## config.mk

```make
export PLATFORM = ihp-sg13g2
export DESIGN_NAME = wb_stage
export DESIGN_NICKNAME = d
export VERILOG_FILES = /design/src/rtl/wb_stage_pkg.sv /design/src/rtl/wb_stage_load_align.sv /design/src/rtl/wb_stage.sv
export SDC_FILE = /design/constraint.sdc
export NUM_CORES = 1
export LEC_CHECK = 0
export ABC_AREA = 0
export BUFFER_PORTS_ARGS = -buffer_cell sg13g2_buf_2
export CORE_MARGIN = 35
export CORE_UTILIZATION = 40
export DETAILED_ROUTE_END_ITERATION = 8
export SYNTH_ARGS = -nofsm -noshare
export SYNTH_HDL_FRONTEND = slang
export SYNTH_SLANG_ARGS = --single-unit
```

## constraint.sdc

```tcl
create_clock -name clk -period 8.9 [get_ports clk]
set_input_delay 0.445 -clock clk [delete_from_list [all_inputs] [get_ports clk]]
set_output_delay 0.445 -clock clk [all_outputs]
set_load 0.02 [all_outputs]
```

## src/rtl/wb_stage_pkg.sv

```systemverilog
// Shared encodings for the write-back stage: result-select codes, load funct3 values
// and the MEM/WB register layout.
package wb_stage_pkg;

    localparam int unsigned XLEN_DEF  = 32;
    localparam int unsigned CNT_W_DEF = 64;

    typedef enum logic [1:0] {
        WB_SEL_ALU  = 2'd0,
        WB_SEL_LOAD = 2'd1,
        WB_SEL_PC4  = 2'd2,
        WB_SEL_IMM  = 2'd3
    } wb_sel_e;

    localparam logic [2:0] F3_LB  = 3'd0;
    localparam logic [2:0] F3_LH  = 3'd1;
    localparam logic [2:0] F3_LW  = 3'd2;
    localparam logic [2:0] F3_LBU = 3'd4;
    localparam logic [2:0] F3_LHU = 3'd5;

    typedef struct packed {
        logic        valid;
        logic        reg_write;
        logic [4:0]  rd;
        wb_sel_e     sel;
        logic [2:0]  funct3;
        logic [31:0] alu_result;
        logic [31:0] load_data;
        logic [31:0] pc_plus4;
        logic [31:0] imm;
    } wb_fields_t;

endpackage

```

## src/rtl/wb_stage_load_align.sv

```systemverilog
// Load-data alignment: extracts the addressed byte/halfword from a memory word and
// sign- or zero-extends it. Unknown funct3 values pass the raw word through.
module load_align
    import wb_stage_pkg::*;
(
    input  logic [2:0]  i_funct3,
    input  logic [1:0]  i_offset,
    input  logic [31:0] i_word,
    output logic [31:0] o_result
);

    logic [7:0]  w_byte;
    logic [15:0] w_half;

    always_comb begin
        case (i_offset)
            2'd0:    w_byte = i_word[7:0];
            2'd1:    w_byte = i_word[15:8];
            2'd2:    w_byte = i_word[23:16];
            default: w_byte = i_word[31:24];
        endcase
    end

    // Halfword loads ignore offset bit 0; a misaligned address is an upstream fault.
    assign w_half = i_offset[1] ? i_word[31:16] : i_word[15:0];

    always_comb begin
        o_result = i_word;
        case (i_funct3)
            F3_LB:   o_result = {{24{w_byte[7]}}, w_byte};
            F3_LBU:  o_result = {24'd0, w_byte};
            F3_LH:   o_result = {{16{w_half[15]}}, w_half};
            F3_LHU:  o_result = {16'd0, w_half};
            F3_LW:   o_result = i_word;
            default: o_result = i_word;
        endcase
    end

endmodule

```

## src/rtl/wb_stage.sv

```systemverilog
// RV32I write-back stage: MEM/WB register, result select, register-bank write port,
// forwarding copy of that write, and the retired-instruction counter.
module wb_stage
    import wb_stage_pkg::*;
#(
    parameter int unsigned XLEN  = XLEN_DEF,
    parameter int unsigned CNT_W = CNT_W_DEF
) (
    input  logic             clk,
    input  logic             rst,
    input  logic             stall,
    input  logic             flush,
    input  logic             mem_valid,
    input  logic             mem_reg_write,
    input  logic [4:0]       mem_rd,
    input  logic [1:0]       mem_wb_sel,
    input  logic [2:0]       mem_funct3,
    input  logic [XLEN-1:0]  mem_alu_result,
    input  logic [XLEN-1:0]  mem_load_data,
    input  logic [XLEN-1:0]  mem_pc_plus4,
    input  logic [XLEN-1:0]  mem_imm,
    output logic             wr_en,
    output logic [4:0]       w_addr,
    output logic [XLEN-1:0]  w_data,
    output logic             fwd_valid,
    output logic [4:0]       fwd_addr,
    output logic [XLEN-1:0]  fwd_data,
    output logic [CNT_W-1:0] instret
);

    wb_fields_t       r_wb;
    logic [CNT_W-1:0] r_instret;
    logic [31:0]      w_load_aligned;
    logic [31:0]      w_result;
    logic             w_wr_en;

    // Stall does not hold WB: the frozen MEM instruction is re-presented next cycle,
    // so WB takes a bubble and each instruction retires exactly once.
    always_ff @(posedge clk or posedge rst) begin
        if (rst) begin
            r_wb <= '0;
        end else if (stall || flush) begin
            r_wb.valid <= 1'b0;
        end else begin
            r_wb.valid      <= mem_valid;
            r_wb.reg_write  <= mem_reg_write;
            r_wb.rd         <= mem_rd;
            r_wb.sel        <= wb_sel_e'(mem_wb_sel);
            r_wb.funct3     <= mem_funct3;
            r_wb.alu_result <= mem_alu_result;
            r_wb.load_data  <= mem_load_data;
            r_wb.pc_plus4   <= mem_pc_plus4;
            r_wb.imm        <= mem_imm;
        end
    end

    always_ff @(posedge clk or posedge rst) begin
        if (rst) begin
            r_instret <= '0;
        end else if (r_wb.valid) begin
            r_instret <= r_instret + CNT_W'(1);
        end
    end

    load_align u_load_align (
        .i_funct3 (r_wb.funct3),
        .i_offset (r_wb.alu_result[1:0]),
        .i_word   (r_wb.load_data),
        .o_result (w_load_aligned)
    );

    always_comb begin
        w_result = r_wb.alu_result;
        case (r_wb.sel)
            WB_SEL_ALU:  w_result = r_wb.alu_result;
            WB_SEL_LOAD: w_result = w_load_aligned;
            WB_SEL_PC4:  w_result = r_wb.pc_plus4;
            WB_SEL_IMM:  w_result = r_wb.imm;
            default:     w_result = r_wb.alu_result;
        endcase
    end

    // x0 is hardwired to zero, so its writes are dropped before the bank sees them.
    assign w_wr_en = r_wb.valid && r_wb.reg_write && (r_wb.rd != 5'd0);

    assign wr_en     = w_wr_en;
    assign w_addr    = r_wb.rd;
    assign w_data    = w_result;
    assign fwd_valid = w_wr_en;
    assign fwd_addr  = r_wb.rd;
    assign fwd_data  = w_result;
    assign instret   = r_instret;

endmodule

```

==> results.ini, run 1 <==
[status]
status = finished, final reports clean

[cells_and_area]
drive_above_1_share = 0.290
layout_common_cells = 283 x buf_2, 204 x dfrbpq_1, 162 x mux2_1
final_area_um2 = 21200
num-nets-final = 1255
synthToLayoutAreaGrowth_pct = 22.5
num_antenna_cells = 0
layout.cells.most_common = buf_2
instances_no_fill = 1112

[setup_path]
required_ns = 8.46
cp.arrival_ns = 1.85
critPathSlowestCell = dfrbpq_1
setup.worst_path.start_class = flip-flop
crit_type = flip-flop to output port
slowest_delay_ns = 0.22
crit_fanout = 8
path_common_cell = buf_1
crit_chain = buf_1, buf_1, nor2_1, a21oi_1, nor2_1, nor2_1, buf_1, buf_1, a21oi_1, buf_2
cp-end-kind = output port

[sta]
slew_violations = 0
tightestPinTransition_ns = 0.360
setup_viol = 0
hold_viol = 0
fmax_mhz = 436
maxSlewHeadroom = 0.856
post-route-period-util = 0.257
grt_setup_unrepaired = false
setup-tns-final_ns = 0
finalClockSkew_ns = 0.00938
whs_ns = 0.280
drv_fanout = 0
min_period_ns = 2.29

[clock_network]
cts-buffers-inserted = 31
cts_tree = done
h-tree-depth = 2
cts_hold_buf = 0
clockRootBuffer = buf_8
cts_sinks = 204
cts_resized = 0
clock_latency_ns = 0.30
clkSlewWorstSetupHoldPaths_ns = 0.03
cts_setup_buffers = 0
clk_path_buf_depth = 3

[synthesis]
ys_types = 27
ys_seq_area_frac = 0.577
syn_avg_cell_area_um2 = 21.6
synth_cells = 802
synth_nets = 946
synth_compound_area_frac = 0.0478
yosys_warnings = 1
yosys.area_share.simple = 0.0962
ys_ff_latch = 204
synthMuxAreaShare = 0.183
synth_xor_area_frac = 0.0537
synth_comb_area_leader = multiplexers
synth_area_um2 = 17300

[placement]
placed_area_um2 = 19800
hpwl_mm = 36.9
io_buffer_count = 283
place_inst = 1078
gp_congestion = 0.605

[grt]
antenna_found_initial = 0
first_global_vias = 7443
grt_util_all_layers = 0.0724
grt_pass1_wl_mm = 61.5
overflow = 0
grt_max_degree = 9

[power]
power_density_nw_per_um2 = 121
ir_drop_mv = 1.11
power_leakage_nw = 1480
power_mw = 2.56

[routing]
route.metal4.wl_um = 157
via_count = 6710
ant_nets = 0
via_per_inst = 6.03
wl_metal2_mm = 22.0
drtPass1Iterations = 4
drtIter0Drc = 243
post_drt_wl_per_cell_um = 39.6
drt_wl_total_mm = 44.0
wl_metal3_mm = 21.8
drc_errors = 0

[floorplanning]
dieArea_um2 = 77300
rows = 54
initial_core_util = 0.408
fp.coreArea_um2 = 42400
io_pins = 284
tap_cells = 0
die_w_um = 278
chipHeight_um = 278

[hold_path]
hold_path.class = flip-flop to flip-flop

[job]
cap_viol_max_count = 0

-- cell families (layout without fill, tap and decap cells) --
logic type,count (synthesis),in the layout
XOR/XNOR,64,64
flip-flops,204,204
AND/OR/NAND/NOR,184,184
AO/OA/AOI/OAI,80,80
buffers and inverters,102,412
multiplexers,168,168
-- worst max-delay path, delay by kind of cell, from the launching register on --
kind | cells | cell delay, ns
AND/OR/NAND/NOR | 3 | 0.26
buffers and inverters | 5 | 0.84
flip-flops | 1 | 0.22
AO/OA/AOI/OAI | 2 | 0.21
-- layer usage --
metal	global-route usage	vias up	part of all wire
Metal1	-	3556	-
Metal2	0.161	3108	0.50
Metal3	0.131	46	0.50
Metal4	0	0	0.0036
Metal5	0	-	0
-- worst paths after layout --
| check | from | slack [ns] | endpoint | depth (start not counted) |
|---|---|---|---|---|
| worst max register to register | r_wb[139] | 7.02 | instret[54] | 7 |
| min in group asynchronous | rst | 0.63 | instret[36] | 3 |
| worst min-delay path | instret[63] | 0.28 | instret[63] | 1 |
| worst min register to register | instret[63] | 0.28 | instret[63] | 1 |
| max in group asynchronous | rst | 7.22 | r_wb[101] | 7 |
| worst max-delay path | r_wb[129] | 6.61 | fwd_data[29] | 10 |
-- report_power, final --
group          total [mW]  internal [mW]  switching, mW
registers            1.40           1.35         0.0473
logic               0.395          0.180          0.215
clock network       0.763          0.496          0.266
total                2.56           2.03          0.528
-- Yosys cell counts --
cell      number  area share
nor3_1        12      0.0063
or2_1          1     0.00052
buf_4          1     0.00084
and3_1         4      0.0029
a21o_1         1     0.00073
nor2_1        27       0.011
nor4_2         1      0.0013
a21oi_1       32       0.017
buf_1         83       0.035
nand2_1       44       0.018
mux2_1       162        0.17
nand4_1       14      0.0088
mux4_1         6       0.013
nand2b_1      20       0.010
a221oi_1      18       0.015
xnor2_1       46       0.039
nand3_1       19       0.010
nor3_2         4      0.0038
dfrbpq_1     204        0.58
xor2_1        18       0.015
inv_1         15      0.0047
nor2b_1        9      0.0047
and2_1        19       0.010
nor4_1         3      0.0019
buf_2          3      0.0016
and4_1         7      0.0059
o21ai_1       29       0.015
-- through the flow --
| stage | util | setup slack (ns) |
|---|---|---|
| detailed placement | 0.467 | 6.71 |
| global placement | 0.467 | 6.79 |
| finish | 0.500 | 6.61 |
| CTS | 0.500 | 6.60 |
| global route | 0.500 | 6.45 |
| floorplan | - | 4.79 |
-- registers in the layout, indices dropped and copies added, names as in the netlist --
signal / count
fwd_addr: 5
r_wb: 135
instret: 64
-- area by class of cell --
class	count	area, um^2
clock inverter	1	10.9
clock buffer	33	1390
multi-input combinational	496	6590
fill	2336	21200
timing repair buffer	363	3150
inverter	15	81.6
sequential	204	9990
Power figures use the tool's default switching activity.
==> inputs of run 2 (changes only) <==
==> constraint.sdc (replaced) <==
create_clock -name clk -period 2.11 [get_ports clk]
set_input_delay 0.1055 -clock clk [delete_from_list [all_inputs] [get_ports clk]]
set_output_delay 0.1055 -clock clk [all_outputs]
set_load 0.02 [all_outputs]
==> results.ini, run 2 (synthesis results as in run 1) <==
[setup_path]
crit_fanout = 7
crit_chain = inv_1, nor2_1, mux2_1, and3_1, nor3_1, a21oi_1, buf_2
slowest_delay_ns = 0.28
setup.worst_path.start_class = flip-flop
critPathSlowestCell = nor3_1
required_ns = 2.00
cp.arrival_ns = 1.75
cp-end-kind = output port
crit_type = flip-flop to output port

[grt]
grt-busiest-layer = Metal2
grt_max_degree = 9
use_metal3 = 0.131
antenna_found_initial = 0
overflow = 0
grt_util_all_layers = 0.0746
grt_pass1_wl_mm = 64.1
first_global_vias = 7900
metal4_usage = 0.000166
use_metal2 = 0.171

[power]
power_density_nw_per_um2 = 467
power_leakage_nw = 1390
ir_drop_mv = 6.76
sw_frac_of_total = 0.207
seqPwrFrac = 0.538
clock_power_share = 0.293
switching_power_mw = 2.27
combinationalPowerShare = 0.169
power.internal_mw = 8.70

[floorplanning]
chipHeight_um = 278
dieArea_um2 = 77300
tap_cells = 0
die_w_um = 278
io_pins = 284
initial_core_util = 0.408
rows = 54
fp.coreArea_um2 = 42400

[sta]
grt_setup_unrepaired = false
tightestPinTransition_ns = 0.441
setup-tns-final_ns = 0
fmax_mhz = 539
maxSlewHeadroom = 0.824
whs_ns = 0.0132
min_period_ns = 1.86
setup_viol = 0
post-route-period-util = 0.879
slew_violations = 0
drv_fanout = 0
hold_viol = 0
finalClockSkew_ns = 0.0113

[clock_network]
clkSlewWorstSetupHoldPaths_ns = 0.03
clock_latency_ns = 0.30
cts_sinks = 204
clockRootBuffer = buf_8
h-tree-depth = 2
cts_tree = done
clk_path_buf_depth = 3
cts-buffers-inserted = 31

[cells_and_area]
synthToLayoutAreaGrowth_pct = 35.8
largest_register_ff_count = 135
drive_above_1_share = 0.263
num-nets-final = 1399
num_antenna_cells = 0
layout.cells.most_common = buf_2
final_util = 0.554
largest-register = r_wb
layout_common_cells = 289 x buf_2, 204 x dfrbpq_1, 162 x mux2_1

[placement]
gp_congestion = 0.601
io_buffer_count = 283
hpwl_mm = 36.3

[routing]
via_per_inst = 5.80
via_count = 7285
drtPass1Iterations = 4
drc_errors = 0
drtIter0Drc = 346
ant_nets = 0
drt_wl_total_mm = 45.8
post_drt_wl_per_cell_um = 36.4

[hold_path]
hold_path.class = input port to flip-flop

[status]
status = finished, final reports clean

[job]
cap_viol_max_count = 0

## run 2: changes by cell type in the layout (fill, tap and decap cells not counted)
cell and change:
inv_1 -1, buf_8 +1, inv_2 +1, buf_2 +6, buf_1 +2, dlygate4sd3_1 +135
## run 2: power by group through the flow
stage	registers [mW]	clock network, mW	logic, mW
finish	5.90	3.21	1.85
global route	5.94	3.39	2.00
CTS	5.90	3.25	1.85
detailed placement	5.94	0	1.68
global placement	5.94	0	1.68
floorplan	5.90	0	1.06
## run 2: final cells by class
cell class                 instances  area (um^2)
fill                            2163        18900
sequential                       204         9990
multi-input combinational        496         6590
timing repair buffer             507         5450
clock buffer                      33         1390
inverter                          15         83.5
clock inverter                     1         10.9
## run 2: path summary, 6_finish.rpt
check	depth (start not counted)	slack, ns	to	start
setup / recovery	7	0.25	fwd_data[0]	r_wb[97]
hold / removal	2	0.01	r_wb[67]	mem_load_data[3]
setup reg to reg	7	0.34	instret[49]	r_wb[139]
hold reg to reg	1	0.28	instret[63]	instret[63]
max in group asynchronous	5	1.28	r_wb[89]	rst
min in group asynchronous	3	0.29	r_wb[112]	rst
## run 2: what timing repair did
item,4_1_cts,5_1_grt
setup endpoints to repair,0,0
endpoints found under the hold margin,129,6
setup buffers,0,0
hold buffers,129,6
resized for setup,0,0
## run 2: worst max-delay path, delay by kind of cell, from the launching register on
kind                   cells  cell delay (ns)
and+or+nand+nor            3             0.61
buffers and inverters      2             0.25
muxes                      1             0.22
DFF                        1             0.21
AOI/OAI and AO/OA          1             0.16
## run 2: per-layer routing
metal / part of all wire / wire, um
Metal5: 0 / 0
Metal4: 0.0082 / 374
Metal3: 0.49 / 22300
Metal2: 0.51 / 23100
## run 2: per-stage QoR
stage	setup slack, ns	total power, mW	instance area [um^2]	cells
2_1_floorplan	0.0418	6.97	17300	802
3_3_place_gp	0.365	7.62	19900	1087
3_5_place_dp	0.327	7.63	19900	1087
4_1_cts	0.282	11.0	23400	1250
5_1_grt	0.0750	11.3	23500	1256
6_report	0.255	11.0	23500	1256
